### src/rtl/pwm_pkg.sv
// Shared widths and ramp FSM state encoding for the pwm block family.
package pwm_pkg;

    localparam int DUTY_W = 20;
    localparam int GAP_W  = 12;

    typedef enum logic {
        IDLE = 1'b0,
        RAMP = 1'b1
    } ramp_state_e;

endpackage

### src/rtl/pwm_duty_ramp_if.sv
// Command handshake carrying a duty target, slew step and gap value.
interface pwm_duty_ramp_if;
    import pwm_pkg::*;

    logic              cmd_valid;
    logic              cmd_ready;
    logic [DUTY_W-1:0] cmd_target;
    logic [DUTY_W-1:0] cmd_step;
    logic [GAP_W-1:0]  cmd_gap;

    modport master (
        output cmd_valid,
        output cmd_target,
        output cmd_step,
        output cmd_gap,
        input  cmd_ready
    );

    modport slave (
        input  cmd_valid,
        input  cmd_target,
        input  cmd_step,
        input  cmd_gap,
        output cmd_ready
    );

endinterface

### src/rtl/pwm_tick_div.sv
// Modulo-TICK_DIV counter; tick is high on the enabled last count.
module pwm_tick_div #(
    parameter int TICK_DIV = 1000
) (
    input  logic clk,
    input  logic rst,
    input  logic en,
    input  logic clr,
    output logic tick
);

    localparam int CW = (TICK_DIV > 1) ? $clog2(TICK_DIV) : 1;
    localparam logic [CW-1:0] LAST = CW'(TICK_DIV - 1);

    logic [CW-1:0] cnt_q;
    logic [CW-1:0] cnt_d;

    always_comb begin
        tick  = en && (cnt_q == LAST);
        cnt_d = cnt_q;
        if (clr || tick) begin
            cnt_d = '0;
        end else if (en) begin
            cnt_d = cnt_q + CW'(1);
        end
    end

    always_ff @(posedge clk) begin
        if (rst) begin
            cnt_q <= '0;
        end else begin
            cnt_q <= cnt_d;
        end
    end

endmodule

### src/rtl/pwm_duty_ramp.sv
// Slews duty_need toward a commanded target one step per TICK_DIV clocks,
// latching duty_gap per command for the downstream pwm stage.
module pwm_duty_ramp
    import pwm_pkg::*;
#(
    parameter int                TICK_DIV = 1000,
    parameter logic [DUTY_W-1:0] DUTY_MAX = 20'hFFFFF,
    parameter logic [GAP_W-1:0]  GAP_RST  = 12'd10
) (
    input  logic              clk,
    input  logic              rst,
    pwm_duty_ramp_if.slave    cmd,
    input  logic              hold,
    output logic [DUTY_W-1:0] duty_need,
    output logic [GAP_W-1:0]  duty_gap,
    output logic              busy,
    output logic              done
);

    ramp_state_e       state_q, state_d;
    logic [DUTY_W-1:0] duty_q, duty_d;
    logic [DUTY_W-1:0] tgt_q, tgt_d;
    logic [DUTY_W-1:0] step_q, step_d;
    logic [GAP_W-1:0]  gap_q, gap_d;
    logic              done_q, done_d;

    logic              accept;
    logic              tick;
    logic [DUTY_W-1:0] tgt_in;
    logic [DUTY_W-1:0] diff;
    logic [DUTY_W-1:0] duty_nxt;

    assign cmd.cmd_ready = (state_q == IDLE) && !rst;
    assign accept = cmd.cmd_valid && cmd.cmd_ready;
    assign tgt_in = (cmd.cmd_target > DUTY_MAX) ? DUTY_MAX : cmd.cmd_target;

    pwm_tick_div #(
        .TICK_DIV (TICK_DIV)
    ) u_tick (
        .clk  (clk),
        .rst  (rst),
        .en   ((state_q == RAMP) && !hold),
        .clr  (accept),
        .tick (tick)
    );

    // Step by comparing the remaining distance, so the sum never wraps.
    always_comb begin
        if (duty_q < tgt_q) begin
            diff     = tgt_q - duty_q;
            duty_nxt = (diff <= step_q) ? tgt_q : duty_q + step_q;
        end else begin
            diff     = duty_q - tgt_q;
            duty_nxt = (diff <= step_q) ? tgt_q : duty_q - step_q;
        end
    end

    always_comb begin
        state_d = state_q;
        duty_d  = duty_q;
        tgt_d   = tgt_q;
        step_d  = step_q;
        gap_d   = gap_q;
        done_d  = 1'b0;
        unique case (state_q)
            IDLE: begin
                if (accept) begin
                    tgt_d  = tgt_in;
                    step_d = cmd.cmd_step;
                    gap_d  = cmd.cmd_gap;
                    if (cmd.cmd_step == '0 || tgt_in == duty_q) begin
                        duty_d = tgt_in;
                        done_d = 1'b1;
                    end else begin
                        state_d = RAMP;
                    end
                end
            end
            RAMP: begin
                if (tick) begin
                    duty_d = duty_nxt;
                    if (duty_nxt == tgt_q) begin
                        state_d = IDLE;
                        done_d  = 1'b1;
                    end
                end
            end
            default: state_d = IDLE;
        endcase
    end

    always_ff @(posedge clk) begin
        if (rst) begin
            state_q <= IDLE;
            duty_q  <= '0;
            tgt_q   <= '0;
            step_q  <= '0;
            gap_q   <= GAP_RST;
            done_q  <= 1'b0;
        end else begin
            state_q <= state_d;
            duty_q  <= duty_d;
            tgt_q   <= tgt_d;
            step_q  <= step_d;
            gap_q   <= gap_d;
            done_q  <= done_d;
        end
    end

    assign duty_need = duty_q;
    assign duty_gap  = gap_q;
    assign busy      = (state_q == RAMP);
    assign done      = done_q;

endmodule

### src/flat_wrapper.sv
// flat-port wrapper written by rule: the top's interface ports become plain ports
module pwm_duty_ramp_flat import pwm_pkg::*;
#(
    parameter int                TICK_DIV = 1000,
    parameter logic [DUTY_W-1:0] DUTY_MAX = 20'hFFFFF,
    parameter logic [GAP_W-1:0]  GAP_RST  = 12'd10
)
  (clk, rst, hold, duty_need, duty_gap, busy, done, cmd_cmd_valid, cmd_cmd_target, cmd_cmd_step, cmd_cmd_gap, cmd_cmd_ready);
  pwm_duty_ramp_if cmd_i ();
  input  logic clk;
  input  logic rst;
  input  logic hold;
  output logic [DUTY_W-1:0] duty_need;
  output logic [GAP_W-1:0] duty_gap;
  output logic busy;
  output logic done;
  input wire logic [$bits(cmd_i.cmd_valid)-1:0] cmd_cmd_valid;
  input wire logic [$bits(cmd_i.cmd_target)-1:0] cmd_cmd_target;
  input wire logic [$bits(cmd_i.cmd_step)-1:0] cmd_cmd_step;
  input wire logic [$bits(cmd_i.cmd_gap)-1:0] cmd_cmd_gap;
  output wire logic [$bits(cmd_i.cmd_ready)-1:0] cmd_cmd_ready;
  assign cmd_i.cmd_valid = cmd_cmd_valid;
  assign cmd_i.cmd_target = cmd_cmd_target;
  assign cmd_i.cmd_step = cmd_cmd_step;
  assign cmd_i.cmd_gap = cmd_cmd_gap;
  assign cmd_cmd_ready = cmd_i.cmd_ready;
  pwm_duty_ramp #(.TICK_DIV(TICK_DIV), .DUTY_MAX(DUTY_MAX), .GAP_RST(GAP_RST)) u_core (.clk(clk), .rst(rst), .cmd(cmd_i), .hold(hold), .duty_need(duty_need), .duty_gap(duty_gap), .busy(busy), .done(done));
endmodule
### config.mk
export PLATFORM = ihp-sg13g2
export DESIGN_NAME = pwm_duty_ramp_flat
export DESIGN_NICKNAME = d
export VERILOG_FILES = /design/src/rtl/pwm_pkg.sv /design/src/rtl/pwm_duty_ramp_if.sv /design/src/rtl/pwm_tick_div.sv /design/src/rtl/pwm_duty_ramp.sv /design/src/flat_wrapper.sv
export SDC_FILE = /design/constraint.sdc
export NUM_CORES = 1
export LEC_CHECK = 0
export ABC_AREA = 1
export BUFFER_PORTS_ARGS = -buffer_cell sg13g2_buf_2
export CORE_MARGIN = 24
export CORE_UTILIZATION = 68
export DETAILED_ROUTE_END_ITERATION = 8
export PLACE_DENSITY = 0.9
export SYNTH_ARGS = -nofsm -noshare
export SYNTH_HDL_FRONTEND = slang
export SYNTH_HIERARCHICAL = 1
export SYNTH_SLANG_ARGS = --single-unit
### constraint.sdc
create_clock -name clk -period 8 [get_ports clk]
set_input_delay 1.2 -clock clk [delete_from_list [all_inputs] [get_ports clk]]
set_output_delay 1.2 -clock clk [all_outputs]
set_load 0.03 [all_outputs]
=== Word level (Yosys, flattened, before mapping) ===
Index checks and enable logic that the tools add are counted.

* Bits in latches: 0
* Bits in registers: 84
* Bits in read-only memories: 0
* Memories: 0
* RAM bits: 0
* Word-level logic and storage cells: 51
* Output and inout port bits: 35

* Bitwise operators: 1
* Div/mod/pow operators: 0
* Reductions and logical operators: 12
* Add/sub/neg operators: 5
* Shift-type cells: 0
* Magnitude comparators: 3
* Multiplexer cells: 17
* Equal/unequal tests: 6
* Multipliers: 0

{| class="wikitable"
|+ Operators by type and width
! kind !! number
|-
| $mux 20 || 6
|-
| $sub 20x20->20 || 3
|-
| $eq 20x20->1 || 2
|-
| $le 20x20->1 || 2
|-
| $pmux 20 s2 || 1
|-
| $add 20x20->20 || 1
|-
| $logic_not 20->1 || 1
|-
| $lt 20x20->1 || 1
|-
| $add 10x1->10 const B || 1
|-
| $eq 10x10->1 const B || 1
|-
| $mux 1 || 8
|-
| $ne 2x2->1 const B || 3
|-
| $logic_and 1x1->1 || 4
|-
| $pmux 1 s2 || 2
|-
| $reduce_and 3->1 || 1
|-
| $logic_not 1->1 || 2
|-
| $logic_or 1x1->1 || 2
|-
| $reduce_and 2->1 || 1
|-
| $reduce_or 2->1 || 1
|-
| $not 1->1 || 1
|}

=== Logic depth before layout (Yosys ltp) ===
Gate-level depths: netlist of the first run.

* Depth after elaboration: 8
* Depth in mapped cells: 40
* Depth with buffers taken out: 37

=== Modules after synthesis ===
Netlist of the first run, hierarchy kept.

{| class="wikitable"
|+ Modules (own cells, without submodules)
! module !! instances !! sequential area each (um2) !! area an instance (um2) !! cells each
|-
| pwm_duty_ramp || 1 || 3625.2 || 16044.4 || 1482
|-
| pwm_tick_div || 1 || 489.9 || 898.1 || 58
|}

=== Least setup slack after synthesis of the first run ===
Ideal clock, no wire load.

* Path type: input -> output
* Start: in rst
* End: out cmd_cmd_ready
* Data required time: 6800 ps
* Stages: 2
* Arrival: 1534 ps
* Path slack: 5266 ps
* Cells stage by stage: buf_1 nor2_1

* Longest elaborated chain between the ends: 2

{| class="wikitable"
|+ RTL lines
! element !! RTL line !! source
|-
| from (decl) || flat_wrapper.sv:11 || <nowiki>input logic rst;</nowiki>
|-
| $logic_not 1->1 || pwm_duty_ramp.sv:33 || <nowiki>assign cmd.cmd_ready = (state_q == IDLE) && !rst;</nowiki>
|-
| $logic_and 1x1->1 || pwm_duty_ramp.sv:33 ||
|-
| to (decl) || flat_wrapper.sv:21 || <nowiki>output wire logic [$bits(cmd_i.cmd_ready)-1:0] cmd_cmd_ready;</nowiki>
|}

Every way passes these cells.

=== Worst setup path after layout of the first run ===
* Start: reg u_core.duty_q[1] (netlist: u_core/duty_need[1])
* End: reg u_core.done_q (netlist: u_core/done)

* Longest elaborated chain between the ends: 8
* Elaborated cells between the ends (all ways): 18

{| class="wikitable"
|+ RTL lines
! element !! RTL line !! source
|-
| from (decl) || pwm_duty_ramp.sv:21 || <nowiki>logic [DUTY_W-1:0] duty_q, duty_d;</nowiki>
|-
| from (signal assigned) || pwm_duty_ramp.sv:102 || <nowiki>duty_q <= duty_d;</nowiki>
|-
| $sub 20x20->20, on equally long branches || pwm_duty_ramp.sv:53, pwm_duty_ramp.sv:50 ||
|-
| $le 20x20->1, on equally long branches || pwm_duty_ramp.sv:54, pwm_duty_ramp.sv:51 ||
|-
| $mux 20, on equally long branches || pwm_duty_ramp.sv:54, pwm_duty_ramp.sv:51 ||
|-
| $mux 20 || pwm_duty_ramp.sv:49 || <nowiki>if (duty_q < tgt_q) begin</nowiki>
|-
| $eq 20x20->1 || pwm_duty_ramp.sv:82 || <nowiki>if (duty_nxt == tgt_q) begin</nowiki>
|-
| $mux 1 || pwm_duty_ramp.sv:82 ||
|-
| $mux 1 || pwm_duty_ramp.sv:80 || <nowiki>if (tick) begin</nowiki>
|-
| $pmux 1 s2 * || pwm_duty_ramp.sv:65 || <nowiki>unique case (state_q)</nowiki>
|-
| to (signal assigned) || pwm_duty_ramp.sv:106 || <nowiki>done_q <= done_d;</nowiki>
|-
| to (decl) || pwm_duty_ramp.sv:25 || <nowiki>logic done_q, done_d;</nowiki>
|}

Every way passes the cells marked *; elsewhere a longest branch is shown, timed or not.
A chain may end at the register's enable or synchronous reset.

==> results of run 1 <==
cells in the final DEF, fill, tap and decap left out:
cell / Yosys / layout
nor3_1: 20 / 20
inv_2: 31 / 31
nand2b_2: 3 / 3
nor2_1: 135 / 135
nand3b_1: 5 / 5
nor3_2: 2 / 2
nor2b_2: 5 / 5
nand2b_1: 13 / 13
nand4_1: 7 / 7
nor4_2: 1 / 1
nand3_1: 183 / 183
o21ai_1: 92 / 92
nor4_1: 7 / 7
nand2_2: 69 / 69
buf_8: 9 / 1
a21o_1: 7 / 7
xnor2_1: 71 / 71
nor2_2: 33 / 33
a221oi_1: 13 / 13
inv_4: 8 / 8
buf_2: 7 / 90
a21oi_1: 123 / 123
xor2_1: 20 / 20
and2_1: 4 / 4
buf_1: 39 / 62
nor2b_1: 24 / 24
inv_1: 156 / 168
tiehi: 2 / 84
nand2_1: 344 / 344
a21oi_2: 5 / 5
a22oi_1: 8 / 8
dfrbpq_1: 84 / 84
buf_16: 2 / 16
routing by layer:
layer   vias up  track usage (%)  wire length, um
Metal1     5299                -                -
Metal2     4923             31.9            18800
Metal3      670             21.7            19300
Metal4       34            0.429             3910
Metal5        -           0.0662              358
registers in the layout, summed over array words and instances, names as in the netlist:
register	cells
u_core/busy	1
u_core/done	1
u_core/duty_gap	12
u_core/duty_need	20
u_core/step_q	20
u_core/tgt_q	20
u_core/u_tick/cnt_q	10
cell type report:
cell class / count / area share (%)
Multi-Input combinational cell: 1194 / 57.7
Sequential cell: 84 / 21.8
Timing Repair Buffer: 152 / 6.72
Inverter: 195 / 6.16
Clock buffer: 17 / 3.97
Tie cell: 84 / 3.23
Clock inverter: 12 / 0.346
through the flow:
step | cell area, um2 | utilization, % | hold WS, ps
floorplan | 17500 | - | 265
global placement | 18000 | 73.9 | 279
detailed placement | 18000 | 73.9 | 283
CTS | 18900 | 77.3 | 292
global route | 18900 | 77.3 | 315
finish | 18900 | 77.3 | 289
worst max-delay path, delay by kind of cell (launching register included):
| kind | cells | cell delay, ps |
|---|---|---|
| and+or+nand+nor | 27 | 2470 |
| AOI/OAI and AO/OA | 1 | 80 |
| buffers and inverters | 4 | 770 |
| xor gates and xnor gates | 1 | 240 |
| DFF | 1 | 250 |
how the worst max path moves through the flow:
stage | from | endpoint | slack, ps | cells after the start
4_1_cts | u_core/duty_need[2]$_SDFFE_PP0P_ | u_core/busy$_SDFF_PP0_ | 4210 | 37
3_3_place_gp | u_core/duty_need[2]$_SDFFE_PP0P_ | u_core/done$_SDFF_PP0_ | 4360 | 36
6_report | u_core/duty_need[1]$_SDFFE_PP0P_ | u_core/done$_SDFF_PP0_ | 4110 | 33
3_5_place_dp | u_core/duty_need[2]$_SDFFE_PP0P_ | u_core/done$_SDFF_PP0_ | 4210 | 36
5_1_grt | u_core/duty_need[2]$_SDFFE_PP0P_ | u_core/busy$_SDFF_PP0_ | 3750 | 37
2_1_floorplan | rst | cmd_cmd_ready | 5270 | 2
kinds of logic after synthesis:
family                 count (synthesis)
XOR/XNOR                              91
AO/OA/AOI/OAI                        248
other                                  2
buffers and inverters                260
AND/OR/NAND/NOR                      855
flip-flops                            84
where the power goes:
group / internal, mW / switching [mW]
registers: 0.591 / 0.0180
logic: 0.165 / 0.309
clock network: 0.304 / 0.151
==> results.sh, run 1 <==
export IMPL_status="finished, violations left"
export IMPL_tritoncts="built"
export IMPL_routed_wl_um=42400
export IMPL_endpoint_kind="flop"
export IMPL_rr_startpoint="u_core/duty_need[1]$_SDFFE_PP0P_"
export IMPL_synth_simple_gate_area_share_pct=42.4
export IMPL_holdPathStages=2
export IMPL_vdd_drop_max_mv=8.02
export IMPL_avgRoutedWirePerCell_um=24.4
export IMPL_die_area_um2=42400
export IMPL_synth_seq_area_share_pct=24.3
export IMPL_place_gp_congestion=0.563
export IMPL_violations="max-fanout violations"
export IMPL_first_global_vias=10044
export IMPL_fin_ws_ps=4110
export IMPL_layout_nets=1784
export IMPL_seq_area_um2=4120
export IMPL_synth_area_um2=16900
export IMPL_setup_viol=0
export IMPL_crit_arrival_ps=4070
export IMPL_taps=0
export IMPL_fin_crit_sh_pct=48.6
export IMPL_netlist_top_cells_count="344 x nand2_1, 183 x nand3_1, 156 x inv_1"
export IMPL_reg2reg_to="u_core/done$_SDFF_PP0_"
export IMPL_ios=91
export IMPL_crit_top_cell="nand2_2"
export IMPL_yosys_area_share_xor_xnor_pct=7.80
export IMPL_worstPathMaxFanout=8
export IMPL_leakagePower_nw=460
export IMPL_die_w_um=206
export IMPL_finalPower_mw=1.54
export IMPL_die_h_um=206
export IMPL_h_tree_depth=4
export IMPL_synth_top_area_cell="dfrbpq_1"
export IMPL_period_needed_ps=3890
export IMPL_cpMaxStageDelayCell="nand4_1"
export IMPL_synth_seq_cells=84
export IMPL_diodes=0
export IMPL_drive_above_1_share_pct=15.2
export IMPL_rows=41
export IMPL_yosys_mux_area_fraction_pct=0
export IMPL_coreArea_um2=24400
export IMPL_required_ps=8190
export IMPL_synth_compound_area_share_pct=14.1
export IMPL_fmax_mhz=257
export IMPL_r2r_slack_ps=4110
export IMPL_netlist_top_cells_area="dfrbpq_1 24%, nand2_1 15%, nand3_1 9.8%, a21oi_1 6.6%, xnor2_1 6.1%"
export IMPL_ff2ff_path_depth=33
export IMPL_numCtsBuffers=17
export IMPL_multi_input_area_um2=10900
export IMPL_dp_hpwl_um=34900
export IMPL_critical_path_class="flop to flop"
export IMPL_routed_via_density=6.29
export IMPL_slew_headroom_pct=85.4
export IMPL_final_hold_viol_count=0
export IMPL_cts_resized=0
export IMPL_drt_iter0_markers=1049
export IMPL_grt_setup_unrepaired="false"
export IMPL_min_from="u_core/u_tick/cnt_q[7]$_SDFFE_PP0P_"
export IMPL_firstDrtPassIters=5
export IMPL_root_buffer="buf_8"
export IMPL_cts_buffer_depth=2
export IMPL_io_buffers=90
export IMPL_post_cts_setup_buffers=0
export IMPL_drv_fanout=1
export IMPL_grt_start_max_net_pins=17
export IMPL_grt_pass1_wl_um=65000
export IMPL_min_to="u_core/u_tick/cnt_q[7]$_SDFFE_PP0P_"
export IMPL_syn_inst=1540
export IMPL_power_density_nw_per_um2=81.6
export IMPL_start_util_pct=69.4
export IMPL_fin_skew_ps=14.5
export IMPL_cts_sinks=84
export IMPL_tightest_slew_ps=366
export IMPL_syn2layout_area_growth_pct=11.3
export IMPL_clk_pin_slew_ps=30
export IMPL_clock_latency_ps=310
export IMPL_ys_types=34
export IMPL_synth_comb_area_leader="simple AND/OR/NAND/NOR gates"
export IMPL_overflow=0
export IMPL_ys_warnings_count=5
export IMPL_setup_tns_ps=0
export IMPL_hp_class="flop to flop"
export IMPL_vias=10926
export IMPL_dp_cells=1709
export IMPL_crit_path_max_incr_delay_ps=310
export IMPL_stdcell_count=1738
export IMPL_pre_cts_ws_ps=4210
export IMPL_drv_cap=0
export IMPL_grt_antenna_before_repair=0
export IMPL_synth_flop_cell="dfrbpq_1"
export IMPL_syn_mean_instance_area_um2=11.0
export IMPL_slew_viol_final=0
export IMPL_ant_nets=0
export IMPL_synth_most_common_cell="nand2_1"
export IMPL_synth_top_area_share_pct=24.3
export IMPL_fillers=1130
export IMPL_grt_usage_pct=13.3
export IMPL_drcViolationCount=0
export IMPL_startpoint_type="flop"
export IMPL_holdBufCountCts=0
Note: power is estimated with default switching activity, not from simulation.
==> run 2: changes to the inputs <==
--- a/config.mk
+++ b/config.mk
@@ -8,9 +8,9 @@
 export ABC_AREA = 1
 export BUFFER_PORTS_ARGS = -buffer_cell sg13g2_buf_2
 export CORE_MARGIN = 24
-export CORE_UTILIZATION = 68
+export CORE_UTILIZATION = 63
 export DETAILED_ROUTE_END_ITERATION = 8
-export PLACE_DENSITY = 0.9
+export PLACE_DENSITY = 0.84
 export SYNTH_ARGS = -nofsm -noshare
 export SYNTH_HDL_FRONTEND = slang
 export SYNTH_HIERARCHICAL = 1
==> constraint.sdc (replaced) <==
create_clock -name clk -period 3.85 [get_ports clk]
set_input_delay 0.5775 -clock clk [delete_from_list [all_inputs] [get_ports clk]]
set_output_delay 0.5775 -clock clk [all_outputs]
set_load 0.03 [all_outputs]
==> run 2 against run 1 <==
Effect of this change: the flow still finishes with violations (max-fanout violations); clock-buffer cell count stayed put; final cell count is 0.40% higher; critical path type unchanged; maximum frequency is 9.1% higher; core utilization is 4.4 points lower; register-to-register slack worse by 3800 ps; worst setup slack worse by 3800 ps.
==> results.sh, run 2 (synthesized netlist as in run 1, its figures left out) <==
export IMPL_critPathTopFamily="simple AND/OR/NAND/NOR gates"
export IMPL_cpMaxStageDelayCell="dfrbpq_1"
export IMPL_endpoint_kind="flop"
export IMPL_mostFrequentLayoutCells="344 x nand2_1, 183 x nand3_1, 168 x inv_1"
export IMPL_power_share_switching_pct=31.0
export IMPL_startpoint_type="flop"
export IMPL_pwr_share_seq_pct=39.6
export IMPL_fmax_mhz=281
export IMPL_h_tree_depth=4
export IMPL_tightest_slew_ps=314
export IMPL_vias=10668
export IMPL_hp_class="flop to flop"
export IMPL_routed_wl_um=42300
export IMPL_min_from="u_core/u_tick/cnt_q[7]$_SDFFE_PP0P_"
export IMPL_worstPathMaxFanout=8
export IMPL_grt_antenna_before_repair=0
export IMPL_crit_top_cell="nand2_2"
export IMPL_leakagePower_nw=542
export IMPL_clkPwrFrac_pct=29.5
export IMPL_firstDrtPassIters=5
export IMPL_numCtsBuffers=17
export IMPL_layout_nets=1791
export IMPL_cts_sinks=84
export IMPL_die_w_um=212
export IMPL_dp_hpwl_um=35200
export IMPL_grt_start_max_net_pins=17
export IMPL_status="finished, violations left"
export IMPL_tritoncts="built"
export IMPL_setup_viol=0
export IMPL_fin_skew_ps=13.2
export IMPL_final_hold_viol_count=0
export IMPL_clock_latency_ps=310
export IMPL_ios=91
export IMPL_diodes=0
export IMPL_drt_iter0_markers=922
export IMPL_routed_via_density=6.11
export IMPL_rr_startpoint="u_core/duty_need[2]$_SDFFE_PP0P_"
export IMPL_fin_util_pct=72.8
export IMPL_root_buffer="buf_8"
export IMPL_coreArea_um2=26000
export IMPL_ff2ff_path_depth=35
export IMPL_grt_setup_unrepaired="false"
export IMPL_io_buffers=90
export IMPL_avgRoutedWirePerCell_um=24.2
export IMPL_start_util_pct=65.2
export IMPL_grt_usage_pct=12.4
export IMPL_critical_path_class="flop to flop"
export IMPL_syn2layout_area_growth_pct=11.7
export IMPL_slew_viol_final=0
export IMPL_min_to="u_core/u_tick/cnt_q[7]$_SDFFE_PP0P_"
export IMPL_die_h_um=212
export IMPL_crit_path_max_incr_delay_ps=210
export IMPL_layout_commonest_cell="nand2_1"
export IMPL_drive_above_1_share_pct=15.4
export IMPL_required_ps=4020
export IMPL_reg2reg_to="u_core/done$_SDFF_PP0_"
export IMPL_drv_cap=0
export IMPL_fin_crit_sh_pct=92.5
export IMPL_slew_headroom_pct=87.5
export IMPL_holdPathStages=2
export IMPL_vdd_drop_max_mv=5.39
export IMPL_taps=0
export IMPL_place_gp_congestion=0.558
export IMPL_p_sw_mw=0.991
export IMPL_power_density_nw_per_um2=169
export IMPL_setup_tns_ps=0
export IMPL_drcViolationCount=0
export IMPL_grt_pass1_wl_um=64900
export IMPL_overflow=0
export IMPL_period_needed_ps=3560
export IMPL_r2r_slack_ps=290
export IMPL_rows=42
export IMPL_cp_num_buf_inv=5
export IMPL_violations="max-fanout violations"
export IMPL_crit_arrival_ps=3740
export IMPL_p_int_mw=2.20
export IMPL_clk_pin_slew_ps=30
export IMPL_combPwrFrac_pct=31.0
export IMPL_first_global_vias=9991
export IMPL_cts_buffer_depth=2
export IMPL_die_area_um2=44900
export IMPL_drv_fanout=1
export IMPL_ant_nets=0
==> run 2: cell types whose count changed in the layout (fill, tap and decap cells not counted) <==
| cell | previous run | this run |
|---|---|---|
| nor2_1 | 135 | 134 |
| buf_1 | 62 | 65 |
| nor2_2 | 33 | 34 |
| buf_2 | 90 | 92 |
| buf_4 | 0 | 2 |
==> run 2: through the flow <==
stage	setup WS [ps]	power, mW	cell area (um2)	hold WS, ps	cells
floorplan	1130	2.02	17500	265	1622
global placement	443	2.21	18100	281	1714
detailed placement	368	2.23	18100	283	1714
CTS	279	3.17	18900	292	1743
global route	4.93	3.34	18900	313	1745
finish	288	3.20	18900	287	1745
==> run 2: worst reg2reg max path, delay by kind of cell (launching register included) <==
kind	cells	stage delay [ps]
DFF	1	210
xor gates and xnor gates	1	150
AOI/OAI and AO/OA	2	220
buffers and inverters	5	600
and+or+nand+nor	27	2250
==> run 2: worst max-delay path by stage <==
stage	startpoint	end	cells after the start
finish	u_core/duty_need[2]$_SDFFE_PP0P_	u_core/done$_SDFF_PP0_	35
global placement	u_core/duty_need[16]$_SDFFE_PP0P_	u_core/done$_SDFF_PP0_	30
global route	u_core/duty_need[1]$_SDFFE_PP0P_	u_core/busy$_SDFF_PP0_	36
detailed placement	u_core/duty_need[2]$_SDFFE_PP0P_	u_core/done$_SDFF_PP0_	34
CTS	u_core/duty_need[2]$_SDFFE_PP0P_	u_core/done$_SDFF_PP0_	34
floorplan	u_core/duty_need[1]$_SDFFE_PP0P_	u_core/done$_SDFF_PP0_	33
==> run 2: layer usage <==
metal | GRT usage (%) | vias up | wire length, um
Metal1 | - | 5319 | -
Metal2 | 29.4 | 4775 | 19100
Metal3 | 20.8 | 552 | 19700
Metal4 | 0.253 | 22 | 3250
Metal5 | 0 | - | 255
==> run 2: area by class of cell <==
class	count	area [um2]
inverter	195	1160
tie	84	610
sequential	84	4120
timing repair buffer	159	1340
clock buffer	17	749
multi-input combinational	1194	10900
clock inverter	12	65.3
fill	1342	7060
==> run 2: repair_timing <==
item | in CTS | in global routing
setup endpoints to repair | 0 | 2
hold buffers | 0 | 0
setup buffers | 0 | 2
gates resized for setup | 0 | 3
==> run 2: power groups by stage <==
stage	Sequential (mW)	Clock, mW	Combinational [mW]
6_report	1.26	0.941	0.990
3_5_place_dp	1.27	0	0.952
5_1_grt	1.27	0.989	1.08
3_3_place_gp	1.27	0	0.936
2_1_floorplan	1.26	0	0.762
4_1_cts	1.26	0.951	0.959
==> run 3: changes to the inputs <==
--- a/config.mk
+++ b/config.mk
@@ -5,10 +5,11 @@
 export SDC_FILE = /design/constraint.sdc
 export NUM_CORES = 1
 export LEC_CHECK = 0
-export ABC_AREA = 1
+export ABC_AREA = 0
 export BUFFER_PORTS_ARGS = -buffer_cell sg13g2_buf_2
+export CORE_ASPECT_RATIO = 0.7
 export CORE_MARGIN = 24
-export CORE_UTILIZATION = 63
+export CORE_UTILIZATION = 64
 export DETAILED_ROUTE_END_ITERATION = 8
 export PLACE_DENSITY = 0.84
 export SYNTH_ARGS = -nofsm -noshare
==> run 3 against run 2 <==
Effect of this change: the run still ends with max-fanout violations unresolved; power increased by 2.2%; clock skew grew 3.3 ps; combinational power grew 6%; register-to-register slack lost 40 ps; worst setup slack got worse by 41 ps; sequential power hardly changed.
==> results.sh, run 3 <==
export IMPL_status="finished, violations left"
export IMPL_violations="max-fanout violations"
export IMPL_die_area_um2=52600
export IMPL_dp_hpwl_um=46900
export IMPL_crit_path_cell_trace="nor2b_1, o21ai_1, a21oi_1, a221oi_1, a221oi_1, buf_1, a21oi_2, xnor2_1, a221oi_1, a221oi_1, nand3_1, and2_1, buf_1, buf_1, a221oi_1, a21oi_1, mux2_1, nor2b_1"
export IMPL_leakagePower_nw=718
export IMPL_ys_types=41
export IMPL_grt_pass1_wl_um=85900
export IMPL_drive_above_1_share_pct=7.52
export IMPL_drv_cap=0
export IMPL_clock_latency_ps=310
export IMPL_required_ps=4030
export IMPL_grt_usage_pct=14.1
export IMPL_coreArea_um2=31800
export IMPL_synth_top_area_cell="dfrbpq_1"
export IMPL_h_tree_depth=4
export IMPL_yosys_area_share_xor_xnor_pct=10.8
export IMPL_diodes=0
export IMPL_cpMaxStageDelayCell="a221oi_1"
export IMPL_mostFrequentLayoutCells="152 x nor2_1, 141 x buf_1, 133 x nand2_1"
export IMPL_routed_via_density=7.08
export IMPL_place_area_um2=21000
export IMPL_synth_area_um2=20900
export IMPL_hp_class="flop to flop"
export IMPL_die_w_um=264
export IMPL_endpoint_kind="flop"
export IMPL_vdd_drop_max_mv=10.4
export IMPL_grt_setup_unrepaired="false"
export IMPL_clk_pin_slew_ps=30
export IMPL_fin_ws_ps=247
export IMPL_power_density_nw_per_um2=149
export IMPL_drv_fanout=1
export IMPL_overflow=0
export IMPL_vias=13086
export IMPL_routed_wl_um=56800
export IMPL_setup_tns_ps=0
export IMPL_synth_simple_gate_area_share_pct=33.1
export IMPL_grt_antenna_before_repair=0
export IMPL_final_cell_area_um2=21900
export IMPL_place_gp_congestion=0.609
export IMPL_slew_headroom_pct=82.6
export IMPL_synth_top_area_share_pct=19.7
export IMPL_netlist_top_cells_area="dfrbpq_1 20%, xnor2_1 7.4%, o21ai_1 5.6%, a221oi_1 5.4%, nor2_1 5.3%"
export IMPL_synth_comb_area_leader="simple AND/OR/NAND/NOR gates"
export IMPL_synth_seq_cells=84
export IMPL_synth_compound_area_share_pct=21.6
export IMPL_period_needed_ps=3600
export IMPL_layout_commonest_cell="nor2_1"
export IMPL_netlist_top_cells_count="152 x nor2_1, 133 x nand2_1, 130 x o21ai_1"
export IMPL_tritoncts="built"
export IMPL_syn_inst=1724
export IMPL_root_buffer="buf_8"
export IMPL_cts_buffer_depth=2
export IMPL_worstPathMaxFanout=8
export IMPL_crit_arrival_ps=3790
export IMPL_numCtsBuffers=17
export IMPL_avgRoutedWirePerCell_um=30.8
export IMPL_syn_mean_instance_area_um2=12.1
export IMPL_slew_viol_final=0
export IMPL_tightest_slew_ps=436
export IMPL_layout_nets=1894
export IMPL_crit_path_max_incr_delay_ps=310
export IMPL_critical_path_class="flop to flop"
export IMPL_crit_top_cell="a221oi_1"
export IMPL_ios=91
export IMPL_fin_skew_ps=16.5
export IMPL_ant_nets=0
export IMPL_yosys_mux_area_fraction_pct=2.34
export IMPL_io_buffers=90
export IMPL_drt_iter0_markers=1351
export IMPL_ys_warnings_count=5
export IMPL_rows=39
export IMPL_grt_start_max_net_pins=17
export IMPL_die_h_um=199
export IMPL_startpoint_type="flop"
export IMPL_start_util_pct=65.7
export IMPL_synth_most_common_cell="nor2_1"
export IMPL_fin_crit_sh_pct=93.6
export IMPL_final_hold_viol_count=0
export IMPL_first_global_vias=12780
export IMPL_synth_seq_area_share_pct=19.7
export IMPL_taps=0
export IMPL_firstDrtPassIters=5
export IMPL_cts_sinks=84
export IMPL_pre_cts_ws_ps=310
export IMPL_syn2layout_area_growth_pct=4.46
export IMPL_setup_viol=0
export IMPL_synth_flop_cell="dfrbpq_1"
export IMPL_fmax_mhz=278
export IMPL_fin_util_pct=68.7
export IMPL_drcViolationCount=0
## run 3: cell types whose count changed after synthesis, sizes merged, moves of 31 or more
cell and change:
and2 +36, buf +156, nor4 +43, xnor2 +35
nand3 -128, nand2b +72, nor3 +62, a21o +57
o21ai +38, nor2b +31, inv -148, nand4 +31
nand2 -278, a221oi +65
## run 3: report_power, final
group          internal (mW)  switching (mW)
combinational          0.387           0.665
sequential              1.22          0.0409
clock                  0.631           0.316
## run 3: per-layer routing
layer   vias up  track usage [%]  routed length, um  part of all wire (%)
Metal1     6183                -                  -                     -
Metal2     6036             27.8              21900                    39
Metal3      799             27.4              30400                    53
Metal4       68            0.624               3780                   6.7
Metal5        -            0.277                753                   1.3
## run 3: critical path: cells and delay by family, from the launching register on
family          cells  cell delay (ps)
simple gates        4              700
xor+xnor            1              150
mux                 1              140
buf+inv             3              610
compound gates      9             1600
flops               1              280
## run 3: final timing paths
check | startpoint | end | slack [ps] | cells past startpoint
setup / recovery | u_core/tgt_q[3]$_SDFFE_PP0P_ | u_core/duty_need[3]$_SDFFE_PP0P_ | 250 | 18
hold / removal | u_core/duty_gap[11]$_SDFFE_PP0P_ | u_core/duty_gap[11]$_SDFFE_PP0P_ | 300 | 2
setup reg to reg | u_core/tgt_q[3]$_SDFFE_PP0P_ | u_core/duty_need[3]$_SDFFE_PP0P_ | 250 | 18
hold reg to reg | u_core/duty_gap[11]$_SDFFE_PP0P_ | u_core/duty_gap[11]$_SDFFE_PP0P_ | 300 | 2
## run 3: stage by stage
step,power (mW),instances,hold slack [ps]
after floorplan,2.09,1806,283
after global placement,2.25,1816,290
after detailed placement,2.27,1816,293
after CTS,3.22,1845,301
after global routing,3.38,1848,313
final,3.27,1848,297
## run 3: cell families after synthesis
family	count (synthesis)
multiplexers	27
XOR/XNOR	155
flip-flops	84
AND/OR/NAND/NOR	770
AO/OA/AOI/OAI	418
buffers and inverters	268
other	2
## run 3: final cells by class
type                       instances  area [um2]
timing repair buffer             234        1870
tie                               84         610
fill                            1691        9980
multi-input combinational       1370       14200
clock buffer                      17         749
sequential                        84        4120
clock inverter                    12        65.3
inverter                          47         263
## run 3: what timing repair did
item | 4_1_cts | 5_1_grt
resized for setup | 0 | 1
hold buffers | 0 | 0
endpoints found under the setup margin | 0 | 4
setup buffers | 0 | 3
